## src/rtl/clk_switch_pkg.sv

```systemverilog
// Shared types and sizing helpers for the clock-switch controller.
package clk_switch_pkg;

    typedef enum logic [1:0] {
        IDLE       = 2'd0,
        BREAK_WAIT = 2'd1,
        MAKE_WAIT  = 2'd2
    } clk_sw_state_e;

    typedef enum logic [1:0] {
        ERR_NONE    = 2'd0,
        ERR_BAD_IDX = 2'd1,
        ERR_DEAD    = 2'd2,
        ERR_LOST    = 2'd3
    } clk_sw_err_e;

    function automatic int max2(input int a, input int b);
        return (a > b) ? a : b;
    endfunction

    // Counter only ever holds (window - 1), so clog2 of the larger window suffices.
    function automatic int cnt_width(input int off_c, input int on_c);
        int m;
        m = max2(off_c, on_c);
        return (m <= 2) ? 1 : $clog2(m);
    endfunction

endpackage

```

## src/rtl/clk_switch_timer.sv

```systemverilog
// Loadable down-counter shared by the break and make settle windows.
module clk_switch_timer #(
    parameter int W = 3
) (
    input  logic         clk,
    input  logic         rst_n,
    input  logic         i_load,
    input  logic [W-1:0] i_load_val,
    output logic         o_zero
);

    logic [W-1:0] r_cnt;

    always_ff @(posedge clk or negedge rst_n) begin
        if (!rst_n)
            r_cnt <= '0;
        else if (i_load)
            r_cnt <= i_load_val;
        else if (r_cnt != '0)
            r_cnt <= r_cnt - 1'b1;
    end

    assign o_zero = (r_cnt == '0);

endmodule

```

## src/rtl/clk_switch_ctrl.sv

```systemverilog
// Break-before-make sequencer driving the one-hot select of a glitch-free clock mux.
module clk_switch_ctrl
    import clk_switch_pkg::*;
#(
    parameter int NUM_CLOCKS  = 4,
    parameter int DEFAULT_SEL = 0,
    parameter int OFF_CYCLES  = 8,
    parameter int ON_CYCLES   = 8,
    localparam int SEL_W      = (NUM_CLOCKS > 1) ? $clog2(NUM_CLOCKS) : 1
) (
    input  logic                  clk,
    input  logic                  rst_n,
    input  logic                  req_valid,
    input  logic [SEL_W-1:0]      req_sel,
    output logic                  req_ready,
    input  logic [NUM_CLOCKS-1:0] clk_alive,
    output logic [NUM_CLOCKS-1:0] clk_select,
    output logic [SEL_W-1:0]      cur_sel,
    output logic                  busy,
    output logic                  switch_done,
    output logic                  switch_err,
    output logic [1:0]            err_code
);

    localparam int                    CNT_W    = cnt_width(OFF_CYCLES, ON_CYCLES);
    localparam logic [CNT_W-1:0]      OFF_LD   = CNT_W'(OFF_CYCLES - 1);
    localparam logic [CNT_W-1:0]      ON_LD    = CNT_W'(ON_CYCLES - 1);
    localparam logic [NUM_CLOCKS-1:0] SEL_ONE  = NUM_CLOCKS'(1);
    localparam logic [NUM_CLOCKS-1:0] DEF_OH   = SEL_ONE << DEFAULT_SEL;
    localparam logic [SEL_W-1:0]      DEF_IDX  = SEL_W'(DEFAULT_SEL);
    localparam logic [SEL_W:0]        NUM_IDX  = (SEL_W+1)'(NUM_CLOCKS);

    clk_sw_state_e         r_state, w_state;
    logic [NUM_CLOCKS-1:0] r_select, w_select;
    logic [SEL_W-1:0]      r_cur, w_cur;
    logic [SEL_W-1:0]      r_tgt, w_tgt;
    logic                  r_done, w_done;
    logic                  r_err, w_err;
    clk_sw_err_e           r_code, w_code;
    logic                  w_load;
    logic [CNT_W-1:0]      w_load_val;
    logic                  w_zero;
    logic                  w_bad_idx;
    logic                  w_req_alive;
    logic                  w_tgt_lost;

    clk_switch_timer #(.W(CNT_W)) u_timer (
        .clk        (clk),
        .rst_n      (rst_n),
        .i_load     (w_load),
        .i_load_val (w_load_val),
        .o_zero     (w_zero)
    );

    assign w_bad_idx   = ({1'b0, req_sel} >= NUM_IDX);
    assign w_req_alive = w_bad_idx ? 1'b0 : clk_alive[req_sel];
    assign w_tgt_lost  = !clk_alive[r_tgt];

    always_comb begin
        w_state    = r_state;
        w_select   = r_select;
        w_cur      = r_cur;
        w_tgt      = r_tgt;
        w_done     = 1'b0;
        w_err      = 1'b0;
        w_code     = ERR_NONE;
        w_load     = 1'b0;
        w_load_val = OFF_LD;
        case (r_state)
            IDLE: begin
                if (req_valid) begin
                    if (w_bad_idx) begin
                        w_err  = 1'b1;
                        w_code = ERR_BAD_IDX;
                    end else if (!w_req_alive) begin
                        w_err  = 1'b1;
                        w_code = ERR_DEAD;
                    end else if (req_sel == r_cur) begin
                        w_done = 1'b1;
                    end else begin
                        w_tgt    = req_sel;
                        w_select = '0;
                        w_load   = 1'b1;
                        w_state  = BREAK_WAIT;
                    end
                end
            end
            BREAK_WAIT: begin
                if (w_zero) begin
                    w_select   = SEL_ONE << r_tgt;
                    w_load     = 1'b1;
                    w_load_val = ON_LD;
                    w_state    = MAKE_WAIT;
                end
            end
            MAKE_WAIT: begin
                // A dying default has nowhere to fall back to, so it only reports.
                if (w_tgt_lost && (r_tgt != DEF_IDX)) begin
                    w_select = '0;
                    w_tgt    = DEF_IDX;
                    w_load   = 1'b1;
                    w_state  = BREAK_WAIT;
                    w_err    = 1'b1;
                    w_code   = ERR_LOST;
                end else if (w_zero) begin
                    w_cur   = r_tgt;
                    w_done  = 1'b1;
                    w_state = IDLE;
                end else if (w_tgt_lost) begin
                    w_err  = 1'b1;
                    w_code = ERR_LOST;
                end
            end
            default: w_state = IDLE;
        endcase
    end

    always_ff @(posedge clk or negedge rst_n) begin
        if (!rst_n) begin
            r_state  <= IDLE;
            r_select <= DEF_OH;
            r_cur    <= DEF_IDX;
            r_tgt    <= DEF_IDX;
            r_done   <= 1'b0;
            r_err    <= 1'b0;
            r_code   <= ERR_NONE;
        end else begin
            r_state  <= w_state;
            r_select <= w_select;
            r_cur    <= w_cur;
            r_tgt    <= w_tgt;
            r_done   <= w_done;
            r_err    <= w_err;
            r_code   <= w_code;
        end
    end

    assign req_ready   = (r_state == IDLE);
    assign busy        = !req_ready;
    assign clk_select  = r_select;
    assign cur_sel     = r_cur;
    assign switch_done = r_done;
    assign switch_err  = r_err;
    assign err_code    = r_code;

endmodule

```

## config.mk

```make
export PLATFORM = ihp-sg13g2
export DESIGN_NAME = clk_switch_ctrl
export DESIGN_NICKNAME = d
export VERILOG_FILES = /design/src/rtl/clk_switch_pkg.sv /design/src/rtl/clk_switch_timer.sv /design/src/rtl/clk_switch_ctrl.sv
export SDC_FILE = /design/constraint.sdc
export NUM_CORES = 1
export LEC_CHECK = 0
export ABC_AREA = 0
export BUFFER_PORTS_ARGS = -buffer_cell sg13g2_buf_2
export CORE_MARGIN = 17
export CORE_UTILIZATION = 40
export CTS_CLUSTER_SIZE = 4
export DETAILED_ROUTE_END_ITERATION = 16
export HOLD_SLACK_MARGIN = 0.06
export PLACE_DENSITY = 0.69
export RECOVER_POWER = 25
export SYNTH_ARGS = -nofsm -noshare
export SYNTH_HDL_FRONTEND = slang
export SYNTH_HIERARCHICAL = 1
export SYNTH_SLANG_ARGS = --single-unit
```

## constraint.sdc

```tcl
create_clock -name clk -period 2.4 [get_ports clk]
set_input_delay 0 -clock clk [delete_from_list [all_inputs] [get_ports clk]]
set_output_delay 0 -clock clk [all_outputs]
set_load 0.005 [all_outputs]
```

# Word level (Yosys, flattened, before mapping)

Index checks and enable logic that the tools add are counted.

Shifts and indexed selects: 1
$lt $le $gt $ge: 2
$add $sub $neg: 1
Reduce and logical (&&, ||, !) cells: 14
Muxes and demuxes: 47
Equal/unequal tests: 9
Bitwise operators: 1

Operators with widths:

| cell                                                       | number |
|---|---|
| 2-to-1 mux 2 bit                                           | 15 |
| 2-to-1 mux 4 bit                                           | 5 |
| 2-to-1 mux 1 bit                                           | 16 |
| case mux 4 bit (3 select lines)                            | 1 |
| AND reduction 5 bit                                        | 2 |
| case mux 2 bit (2 select lines)                            | 2 |
| less-than comparator 2 x 3 -> 1 bit, second input constant | 2 |
| 2-to-1 mux 3 bit                                           | 2 |
| != test 2 bit, second input constant                       | 3 |
| case mux 2 bit (3 select lines)                            | 1 |
| AND reduction 6 bit                                        | 1 |
| nonzero test 2 bit                                         | 3 |
| nonzero test 3 bit                                         | 2 |
| binary-select mux 1 bit (select 2 bit)                     | 2 |
| != test 2 x 1 -> 1 bit, second input constant              | 2 |
| case mux 1 bit (2 select lines)                            | 2 |
| left shift 1 x 2 -> 4 bit, first input constant            | 1 |
| logical NOT 3 bit                                          | 1 |
| != test 3 x 2 -> 1 bit, second input constant              | 1 |
| case mux 1 bit (3 select lines)                            | 1 |
| AND reduction 3 bit                                        | 1 |
| subtractor 3 x 1 -> 3 bit, second input constant           | 1 |
| == test 2 x 1 -> 1 bit, second input constant              | 1 |
| == test 2 bit                                              | 1 |
| other kinds (5)                                            | 6 |

Input port bits: 9
Logic and storage cells: 83
Output and inout port bits: 12
Register bits after elaboration: 17

# Longest topological paths before layout

Gate-level depths: netlist of run 1.

Depth after elaboration: 7
Mapped depth: 7
Mapped depth without buffers: 6

# By module

The synthesis of run 1 kept the hierarchy.

By module, submodules not included:

| module           | seq. area each (sq um) | cells an instance | area each (sq um) | instances |
|---|---|---|---|---|
| clk_switch_ctrl  | 636.9                  | 73                | 1,302.7           | 1 |
| clk_switch_timer | 147.0                  | 15                | 264.9             | 1 |

# Least setup slack after synthesis of run 1

No wires, ideal clock.

Kind: flip-flop to flip-flop
From: register u_timer.r_cnt[0]
To: register u_timer.r_cnt[0]
Cell stages (with the launch flop): 6
Library setup time: 0.120 ns
Clock period less this slack: 1.024 ns
Required time: 2.280 ns
Slack: 1.376 ns
Arrival: 0.904 ns
Buffers on the path: 0
Cell sequence: dfrbpq_1 nor3_1 nand2_1 nand3_1 nor3_2 a21o_1

Cells in the longest elaborated chain, start to end: 4
Elaborated cells on any way between the ends: 8
Classes of those cells: add/sub: 1; mux: 4; reduce/logical: 3

Ends and longest elaborated chain:

| item                                                          | line                   | text |
|---|---|---|
| start: declaration                                            | clk_switch_timer.sv:12 | `logic [W-1:0] r_cnt;` |
| start signal: assignment                                      | clk_switch_timer.sv:18 | `r_cnt <= i_load_val;` |
| start signal: assignment                                      | clk_switch_timer.sv:20 | `r_cnt <= r_cnt - 1'b1;` |
| logical NOT 3 bit *                                           | clk_switch_timer.sv:23 | `assign o_zero = (r_cnt == '0);` |
| net w_zero                                                    | clk_switch_ctrl.sv:42  | `logic w_zero;` |
| 2-to-1 mux 1 bit *                                            | clk_switch_ctrl.sv:89  | `if (w_zero) begin` |
| case mux 1 bit (3 select lines) *                             | clk_switch_ctrl.sv:69  | `case (r_state)` |
| net w_load                                                    | clk_switch_ctrl.sv:40  | `logic w_load;` |
| 2-to-1 mux 3 bit / nonzero test 2 bit (equally long branches) | -                      |  |

Mark *: on every way through the listed nets, which the timed path passes. The rest lies on a longest branch. The select of a mux whose other input is x is not followed.
A chain may end at the register's enable or synchronous reset.

# Final worst setup path of run 1

Ends and elaborated chain as after synthesis.

==> results of run 1 <==
==> worst max-delay path, cell delays in order (launching register included) <==
cell,delay (ps)
dfrbpq_1,230
nor3_1,330
nand2_1,240
nand3_1,180
nor3_2,70
a21o_1,110
==> cell families after synthesis <==
group / after synthesis / synth area share (%)
AOI/OAI and AO/OA: 13 / 8.560
xor gates and xnor gates: 2 / 1.852
buffers and inverters: 6 / 3.357
DFF: 16 / 50.00
muxes: 6 / 8.334
other: 1 / 0.4630
and+or+nand+nor: 44 / 27.43
==> cell type report <==
type	instances	area share, %
clock buffer	5	2.488
sequential	16	42.99
inverter	4	1.194
tie	3	1.194
multi-input combinational	65	39.70
timing repair buffer	26	12.44
==> stage by stage <==
stage	setup slack, ps	util (%)	power, mW	std cells	cell area [um2]
2_1_floorplan	1376	-	0.7701	90	1582
3_3_place_gp	1273	47.04	0.8655	112	1762
3_5_place_dp	1179	47.04	0.8717	112	1762
4_1_cts	1163	49.13	0.9690	119	1840
5_1_grt	958.3	48.69	1.020	119	1823
6_report	1134	48.69	0.9553	119	1823
==> state kept, by name (all words and copies together), names as in the netlist <==
| signal | count |
|---|---|
| r_state | 2 |
| r_tgt | 2 |
| clk_select | 4 |
| switch_done | 1 |
| cur_sel | 2 |
| err_code | 2 |
| u_timer/r_cnt | 3 |
==> layer usage <==
layer | vias up | track usage, % | share of wire (%) | routed length [um]
Metal3 | 14 | 6.464 | 42 | 1167
Metal2 | 333 | 13.22 | 55 | 1530
Metal4 | 0 | 0.1605 | 2.5 | 69
Metal1 | 385 | - | - | -
Metal5 | - | 0 | 0 | 0
==> cell usage after synthesis <==
cell / instances / area [um2]
nand3b_1: 4 / 50.80
nand4_1: 4 / 43.55
and2_1: 3 / 27.22
nand2_1: 4 / 29.03
nor4_1: 1 / 10.89
o21ai_1: 7 / 63.50
mux4_1: 1 / 38.10
nor2_1: 4 / 29.03
a22oi_1: 2 / 21.70
dfrbpq_1: 16 / 783.8
inv_1: 4 / 21.77
nor3_1: 3 / 27.22
nor2b_1: 3 / 27.22
nand2b_2: 1 / 14.52
nor3_2: 1 / 16.33
nor2_2: 2 / 21.77
a21oi_1: 1 / 9.072
mux2_1: 4 / 72.58
nand3_1: 6 / 54.43
mux2_2: 1 / 19.96
a21o_1: 2 / 25.40
a221oi_1: 1 / 14.52
and3_1: 1 / 12.70
xnor2_1: 2 / 29.03
tiehi: 1 / 7.258
buf_8: 1 / 23.59
or2_2: 1 / 10.89
buf_1: 1 / 7.258
nand2b_1: 6 / 54.43
==> final timing paths <==
path,slack [ps],cells past startpoint,end
hold / removal,110,3,r_tgt[0]$_DFFE_PN0P_
setup reg to reg,1130,5,u_timer/r_cnt[0]$_DFFE_PN0P_
min in group asynchronous,410,2,clk_select[2]$_DFFE_PN0P_
max in group asynchronous,1720,3,err_code[1]$_DFF_PN0_
setup / recovery,1130,5,u_timer/r_cnt[0]$_DFFE_PN0P_
hold reg to reg,310,2,clk_select[3]$_DFFE_PN0P_
==> power breakdown <==
group | total, mW | internal [mW] | switching (mW)
clock network | 0.0954 | 0.0411 | 0.0542
logic | 0.309 | 0.153 | 0.156
registers | 0.551 | 0.502 | 0.0492
total | 0.955 | 0.696 | 0.259
==> what timing repair did <==
item	in CTS	in global routing
hold buffers	2	0
hold endpoints to repair	5	0
gates resized for setup	0	0
setup buffers	0	0
==> metrics.csv, run 1 <==
stage;metric;value;unit
run_status;status;complete, no violations;
sta;final hold slack;111.6;ps
logic_synthesis;Netlist cell types;29;
power_and_ir_drop;Leakage Power;126.8;nW
route;DRC errors left;0;
clock_tree;H-tree Lvls;2;
critical_path;WS Path Type;reg2reg;
floorplanning;tapcell count;0;
flow_run;Max-Cap Viols;0;
floorplanning;die height;96.60;um
global_routing;all-layer global routing usage;4.723;%
sta;fmax;789.8;MHz
logic_synthesis;Syn Inst Count;88;
sta;Slew Limit Headroom;85.88;%
critical_path;worst endpoint required time;2470;ps
logic_synthesis;#FFs+latches synth;16;
sta;final hold violation count;0;
placement;port bufs;20;
route;DR vias/cell;6.151;
placement;gpl congestion;0.4542;
clock_tree;clk slew on worst S/H paths;50;ps
floorplanning;DIE WIDTH;96.60;um
cells_and_area;fill count;232;
sta;Final Setup Violations;0;
route;initial drt markers;98;
sta;unrepaired setup endpoints after global routing;no;
sta;Tcrit/Tclk final;52.75;%
global_routing;pin count of the biggest net entering global routing;8;
critical_path;Startpoint Class;register;
cells_and_area;n_diodes;0;
cells_and_area;Layout area overhead;16.32;%
critical_path;Crit. End Element;register;
route;post-DR wirelength/cell;23.25;um
critical_path;CP max FO;6;
route;WL final;2.767;mm
floorplanning;IO Pins;21;
power_and_ir_drop;Pwr Density;523.9;nW/um2
sta;Slew @ Worst Pin;354.0;ps
placement;placed wire-length estimate;2.246;mm
critical_path;critical path arrival;1330;ps
clock_tree;Sink Count;16;
route;antenna-violating nets left;0;
sta;Max Clock Skew;4.682;ps
power_and_ir_drop;Max VDD drop;5.906;mV
floorplanning;Die Area;9332;um2
cells_and_area;share of post-route cells with drive strength above 1;18.49;%
clock_tree;Bufs on Longest Clock Path;2;
global_routing;initial antenna violation count;0;
floorplanning;initial core utilization;41.86;%
clock_tree;cts bufs inserted;5;
sta;max-fanout violation count;0;
cells_and_area;FF/Latch Area;783.8;um2
cells_and_area;most frequent cells in the layout;dfrbpq_1 (16), buf_2 (16), buf_1 (13);
worst_hold_path;hold crit path type;in2reg;
clock_tree;root buf cell;buf_2;
route;DR vias;732;
cells_and_area;final net count;130;
route;Initial DRT Pass Iterations;4;
floorplanning;core area;3745;um2
logic_synthesis;sequential fraction of the synthesis area;50.00;%
sta;min Tclk post-route;1266;ps
logic_synthesis;Syn Area/Cell;17.81;um2
global_routing;first-pass GRT wire length;4.665;mm
worst_hold_path;hold wc startpoint;req_sel[0];
sta;final max-slew violation count;0;
floorplanning;# rows;16;
logic_synthesis;Syn Std Cell Area;1568;um2
clock_tree;TritonCTS clock tree;done;
critical_path;worst reg2reg path startpoint;u_timer/r_cnt[0]$_DFFE_PN0P_;
sta;setup tns final;0;ps
global_routing;GRT overflow;0;
cells_and_area;Multi-input gate area;723.9;um2
global_routing;vias in the first global route;742;
critical_path;crit path from;u_timer/r_cnt[0]$_DFFE_PN0P_;
clock_tree;worst-skew pair later-pin latency;180;ps
logic_synthesis;synth warn;4;
Note: power is estimated with default switching activity, not from simulation.
==> inputs of run 2 (changes only) <==
--- a/config.mk
+++ b/config.mk
@@ -5,7 +5,7 @@
 export SDC_FILE = /design/constraint.sdc
 export NUM_CORES = 1
 export LEC_CHECK = 0
-export ABC_AREA = 0
+export ABC_AREA = 1
 export BUFFER_PORTS_ARGS = -buffer_cell sg13g2_buf_2
 export CORE_MARGIN = 17
 export CORE_UTILIZATION = 40
==> constraint.sdc (replaced) <==
create_clock -name clk -period 1.2 [get_ports clk]
set_input_delay 0 -clock clk [delete_from_list [all_inputs] [get_ports clk]]
set_output_delay 0 -clock clk [all_outputs]
set_load 0.005 [all_outputs]
==> metrics.csv, run 2 <==
stage;metric;value;unit
logic_synthesis;Post-synth top cells;nand2_1 (30), dfrbpq_1 (16), nand3_1 (14);
sta;Slew @ Worst Pin;254.0;ps
global_routing;Metal3 GRT Util;7.579;%
power_and_ir_drop;Leakage Power;123.4;nW
cells_and_area;Layout area overhead;19.91;%
run_status;status;complete, no violations;
route;initial drt markers;91;
power_and_ir_drop;Pwr Density;1019;nW/um2
logic_synthesis;Netlist cell types;21;
critical_path;Crit. End Element;register;
floorplanning;IO Pins;21;
critical_path;worst endpoint required time;1280;ps
global_routing;GR Util Metal2;12.73;%
global_routing;initial antenna violation count;0;
floorplanning;Die Area;9541;um2
worst_hold_path;hold crit path type;in2reg;
sta;Max Clock Skew;5.726;ps
sta;Tcrit/Tclk final;93.64;%
sta;Final Worst Setup Slack;76.28;ps
floorplanning;DIE WIDTH;97.68;um
logic_synthesis;#FFs+latches synth;16;
floorplanning;# rows;16;
clock_tree;Bufs on Longest Clock Path;2;
cells_and_area;n_diodes;0;
clock_tree;cts bufs inserted;5;
cells_and_area;final net count;164;
global_routing;Top Usage Layer GRT;Metal2;
sta;Final Setup Violations;0;
sta;Slew Limit Headroom;89.87;%
placement;pre-CTS WS;98.54;ps
global_routing;first-pass GRT wire length;4.932;mm
floorplanning;core area;3832;um2
global_routing;pin count of the biggest net entering global routing;9;
route;post-DR wirelength/cell;20.01;um
logic_synthesis;most common cell in the netlist;nand2_1;
logic_synthesis;post-synth top area share;48.32;%
floorplanning;tapcell count;0;
logic_synthesis;sequential fraction of the synthesis area;48.32;%
route;DR vias;857;
clock_tree;H-tree Lvls;2;
sta;fmax;889.9;MHz
logic_synthesis;Syn Area/Cell;13.98;um2
critical_path;WS Path Type;reg2reg;
global_routing;Metal4 GRT Util;0;%
sta;final hold violation count;0;
route;antenna-violating nets left;0;
route;DRC errors left;0;
clock_tree;root buf cell;buf_2;
sta;max-fanout violation count;0;
logic_synthesis;Syn Inst Count;116;
floorplanning;die height;97.68;um
route;DR vias/cell;5.601;
cells_and_area;fill count;241;
sta;min Tclk post-route;1124;ps
clock_tree;clk slew on worst S/H paths;50;ps
clock_tree;worst-skew pair later-pin latency;190;ps
global_routing;vias in the first global route;877;
cells_and_area;commonest non-fill, non-tap cell in the layout;nand2_1;
critical_path;critical path arrival;1200;ps
cells_and_area;most frequent cells in the layout;nand2_1 (28), buf_2 (18), buf_1 (17);
logic_synthesis;Area contributors post-synth;dfrbpq_1 (48%), nand2_1 (13%), nand3_1 (7.8%), nor2_1 (4.5%), inv_1 (4.4%);
logic_synthesis;Syn Std Cell Area;1622;um2
placement;gpl congestion;0.4768;
floorplanning;initial core utilization;42.33;%
placement;placed wire-length estimate;2.281;mm
clock_tree;TritonCTS clock tree;done;
logic_synthesis;cell accounting for the most synthesized area;dfrbpq_1;
logic_synthesis;Top FF cell, synth;dfrbpq_1;
cells_and_area;max FFs per register;4;
route;Initial DRT Pass Iterations;4;
clock_tree;Sink Count;16;
power_and_ir_drop;Max VDD drop;8.501;mV
logic_synthesis;synth warn;4;
critical_path;Startpoint Class;register;
cells_and_area;share of post-route cells with drive strength above 1;20.92;%
global_routing;all-layer global routing usage;4.915;%
global_routing;GRT overflow;0;
sta;setup tns final;0;ps
sta;final hold slack;93.38;ps
sta;final max-slew violation count;0;
critical_path;CP max FO;7;
flow_run;Max-Cap Viols;0;
route;WL final;3.061;mm
placement;port bufs;20;
run 2: worst max-delay path, stage by stage, from the launching register on:
cell and delay [ps]:
dfrbpq_2 220, inv_2 60, nand3_1 90, nand2_1 60
nor2_2 50, nand3_1 50, nand3_1 230, buf_2 150
nand2_1 40, nand2_1 50
run 2: through the flow:
stage,std cells,instance area [um2],util [%],total power [mW]
6_report,153,1945,50.76,1.982
5_1_grt,153,1945,50.76,2.130
4_1_cts,149,1911,49.86,1.946
3_5_place_dp,141,1816,47.40,1.743
3_3_place_gp,141,1816,47.40,1.724
2_1_floorplan,118,1637,-,1.516
run 2: final cells by class:
type	count	area [um2]	area share (%)
repair buffers	33	288.5	14.83
flip-flops and latches	16	787.5	40.49
clock buffers	5	45.36	2.332
inverters	15	87.09	4.478
tie cells	3	21.77	1.119
multi-input cells	81	714.9	36.75
run 2: timing repair:
action                                  CTS  global route
endpoints found under the setup margin    0             8
hold buffers                              3             0
setup buffers                             0             5
resized for setup                         0            10
endpoints found under the hold margin     4             0
run 2: worst paths after layout:
kind / start / depth (start not counted) / to / slack, ps
min reg2reg: clk_select[0]$_DFFE_PN1P_ / 2 / clk_select[0]$_DFFE_PN1P_ / 300
max in group asynchronous: rst_n / 3 / err_code[0]$_DFF_PN0_ / 520
max reg2reg: r_tgt[1]$_DFFE_PN0P_ / 9 / clk_select[2]$_DFFE_PN0P_ / 80
min in group asynchronous: rst_n / 2 / u_timer/r_cnt[2]$_DFFE_PN0P_ / 400
min: req_valid / 5 / switch_done$_DFF_PN0_ / 90
max: r_tgt[1]$_DFFE_PN0P_ / 9 / clk_select[2]$_DFFE_PN0P_ / 80
run 2: cell families after synthesis:
logic type,count (synthesis),share of synthesized area (%)
flip-flops,16,48.32
buffers and inverters,18,8.054
XOR/XNOR,2,1.790
other,1,0.4474
AND/OR/NAND/NOR,72,37.25
AO/OA/AOI/OAI,7,4.139
run 2: where the power goes:
group	internal (mW)	total [mW]	switching (mW)
sequential	1.01	1.12	0.105
combinational	0.285	0.668	0.383
clock	0.0822	0.195	0.113
total	1.38	1.98	0.601
run 2: metal layers:
layer | wire, um | up-vias
Metal5 | 0 | -
Metal4 | 117 | 0
Metal3 | 1222 | 22
Metal2 | 1722 | 379
Metal1 | - | 456
==> inputs of run 3 (changes only) <==
--- a/config.mk
+++ b/config.mk
@@ -11,9 +11,11 @@
 export CORE_UTILIZATION = 40
 export CTS_CLUSTER_SIZE = 4
 export DETAILED_ROUTE_END_ITERATION = 16
+export GPL_ROUTABILITY_DRIVEN = 0
 export HOLD_SLACK_MARGIN = 0.06
 export PLACE_DENSITY = 0.69
 export RECOVER_POWER = 25
+export REMOVE_ABC_BUFFERS = 1
 export SYNTH_ARGS = -nofsm -noshare
 export SYNTH_HDL_FRONTEND = slang
 export SYNTH_HIERARCHICAL = 1
==> metrics.csv, run 3 (same netlist as run 2, synthesis figures left out) <==
stage;metric;value;unit
floorplanning;die height;97.68;um
critical_path;critical path arrival;1220;ps
route;DRC errors left;0;
floorplanning;initial core utilization;42.33;%
floorplanning;tapcell count;0;
route;WL final;3.076;mm
sta;Final Setup Violations;0;
clock_tree;Bufs on Longest Clock Path;2;
sta;Slew Limit Headroom;91.46;%
cells_and_area;Layout area overhead;18.01;%
global_routing;pin count of the biggest net entering global routing;9;
flow_run;Max-Cap Viols;0;
power_and_ir_drop;switching share of power;30.09;%
sta;Slew @ Worst Pin;214.3;ps
global_routing;first-pass GRT wire length;5.083;mm
sta;min Tclk post-route;1153;ps
cells_and_area;most frequent cells in the layout;nand2_1 (30), buf_2 (18), dfrbpq_1 (15), buf_1 (15), nand3_1 (14);
cells_and_area;share of post-route cells with drive strength above 1;17.22;%
route;DR vias;842;
cells_and_area;final net count;162;
floorplanning;# rows;16;
global_routing;Metal4 GRT Util;0;%
sta;Max Clock Skew;4.283;ps
floorplanning;DIE WIDTH;97.68;um
route;initial drt markers;43;
power_and_ir_drop;Max VDD drop;6.802;mV
critical_path;Startpoint Class;input port;
clock_tree;Sink Count;16;
floorplanning;core area;3832;um2
route;DR vias/cell;5.576;
critical_path;WS Path Type;in2reg;
sta;max-fanout violation count;0;
sta;Tcrit/Tclk final;96.07;%
power_and_ir_drop;clock share of power;9.8;%
power_and_ir_drop;Psw;0.5850;mW
critical_path;worst endpoint required time;1270;ps
critical_path;Crit. End Element;register;
placement;port bufs;20;
placement;Placed Instances;141;
clock_tree;cts bufs inserted;5;
global_routing;Metal3 GRT Util;7.656;%
clock_tree;TritonCTS clock tree;done;
worst_hold_path;hold crit path type;in2reg;
cells_and_area;max FFs per register;4;
run_status;status;complete, no violations;
clock_tree;H-tree Lvls;2;
cells_and_area;fill count;245;
route;Initial DRT Pass Iterations;4;
cells_and_area;commonest non-fill, non-tap cell in the layout;nand2_1;
cells_and_area;fin cells;151;
placement;DP Area;1816;um2
global_routing;vias in the first global route;856;
sta;final hold violation count;0;
clock_tree;root buf cell;buf_2;
route;post-DR wirelength/cell;20.37;um
floorplanning;Die Area;9541;um2
sta;setup tns final;0;ps
critical_path;CP max FO;6;
cells_and_area;cell area after layout;1914;um2
clock_tree;clk slew on worst S/H paths;50;ps
sta;final max-slew violation count;0;
placement;placed wire-length estimate;2.330;mm
global_routing;initial antenna violation count;0;
route;antenna-violating nets left;0;
power_and_ir_drop;Leakage Power;124.4;nW
cells_and_area;n_diodes;0;
floorplanning;IO Pins;21;
power_and_ir_drop;Pwr Density;1016;nW/um2
global_routing;Top Usage Layer GRT;Metal2;
power_and_ir_drop;Power Internal;1.359;mW
global_routing;GRT overflow;0;
sta;final hold slack;78.93;ps
power_and_ir_drop;share of total power in combinational logic;32.7;%
cells_and_area;final design utilization;49.95;%
sta;fmax;867.5;MHz
power_and_ir_drop;Flop pwr share;57.5;%
global_routing;all-layer global routing usage;5.150;%
clock_tree;worst-skew pair later-pin latency;180;ps
global_routing;GR Util Metal2;13.73;%
[run 3: cell types whose count changed in the layout (fill, tap and decap cells not counted)]
cell           before  now
nand2_2             3    1
nand2_1            28   30
nor2_2              5    3
dfrbpq_1           14   15
inv_1              12   13
dlygate4sd2_1       1    0
dfrbpq_2            2    1
nor2_1              8   10
buf_1              17   15
dlygate4sd3_1       2    3
inv_2               3    2
[run 3: worst max-delay path, stage by stage]
cell and delay, ps:
dlygate4sd3_1 370, buf_2 110, nand2_1 50, nand2b_1 60, nor2_1 60, nor2_1 70
nand3_1 70, nand3_1 160, buf_1 120, nor2_1 60, nand2_1 70, nand2_1 40
[run 3: layout make-up]
type / instances / area (um2) / share of cell area, %
Tie cell: 3 / 21.77 / 1.137
Timing Repair Buffer: 31 / 275.8 / 14.41
Sequential cell: 16 / 785.6 / 41.04
Clock buffer: 5 / 45.36 / 2.370
Inverter: 15 / 85.28 / 4.455
Multi-Input combinational cell: 81 / 700.4 / 36.59
[run 3: what timing repair did]
action	4_1_cts	5_1_grt
setup buffers	0	2
endpoints found under the setup margin	0	8
resized for setup	0	4
hold buffers	3	0
endpoints found under the hold margin	3	0
[run 3: path summary, 6_finish.rpt]
kind	end	cells past startpoint	slack (ps)	from
worst max-delay path	u_timer/r_cnt[0]$_DFFE_PN0P_	12	50	req_sel[0]
worst min-delay path	switch_done$_DFF_PN0_	5	80	req_valid
worst max register to register	u_timer/r_cnt[0]$_DFFE_PN0P_	10	130	r_tgt[0]$_DFFE_PN0P_
worst min register to register	clk_select[0]$_DFFE_PN1P_	2	300	clk_select[0]$_DFFE_PN1P_
max in group asynchronous	clk_select[0]$_DFFE_PN1P_	3	550	rst_n
min in group asynchronous	cur_sel[0]$_DFFE_PN0P_	2	370	rst_n
[run 3: stage by stage]
stage	power (mW)	setup slack [ps]
2_1_floorplan	1.496	35.16
3_3_place_gp	1.729	146.6
3_5_place_dp	1.747	129.4
4_1_cts	1.949	50.73
5_1_grt	2.104	-19.08
6_report	1.944	47.20
[run 3: metal layers]
metal	wire length [um]	part of all wire [%]	vias up
Metal2	1657	54	375
Metal5	0	0	-
Metal3	1330	43	19
Metal4	88	2.9	0
Metal1	-	-	448
[run 3: power groups by stage]
stage                     Combinational (mW)  Clock [mW]  Sequential, mW
after detailed placement               0.623           0            1.12
final                                  0.636       0.190            1.12
after CTS                              0.635       0.200            1.11
after global routing                   0.737       0.231            1.14
after floorplan                        0.389           0            1.11
after global placement                 0.614           0            1.12
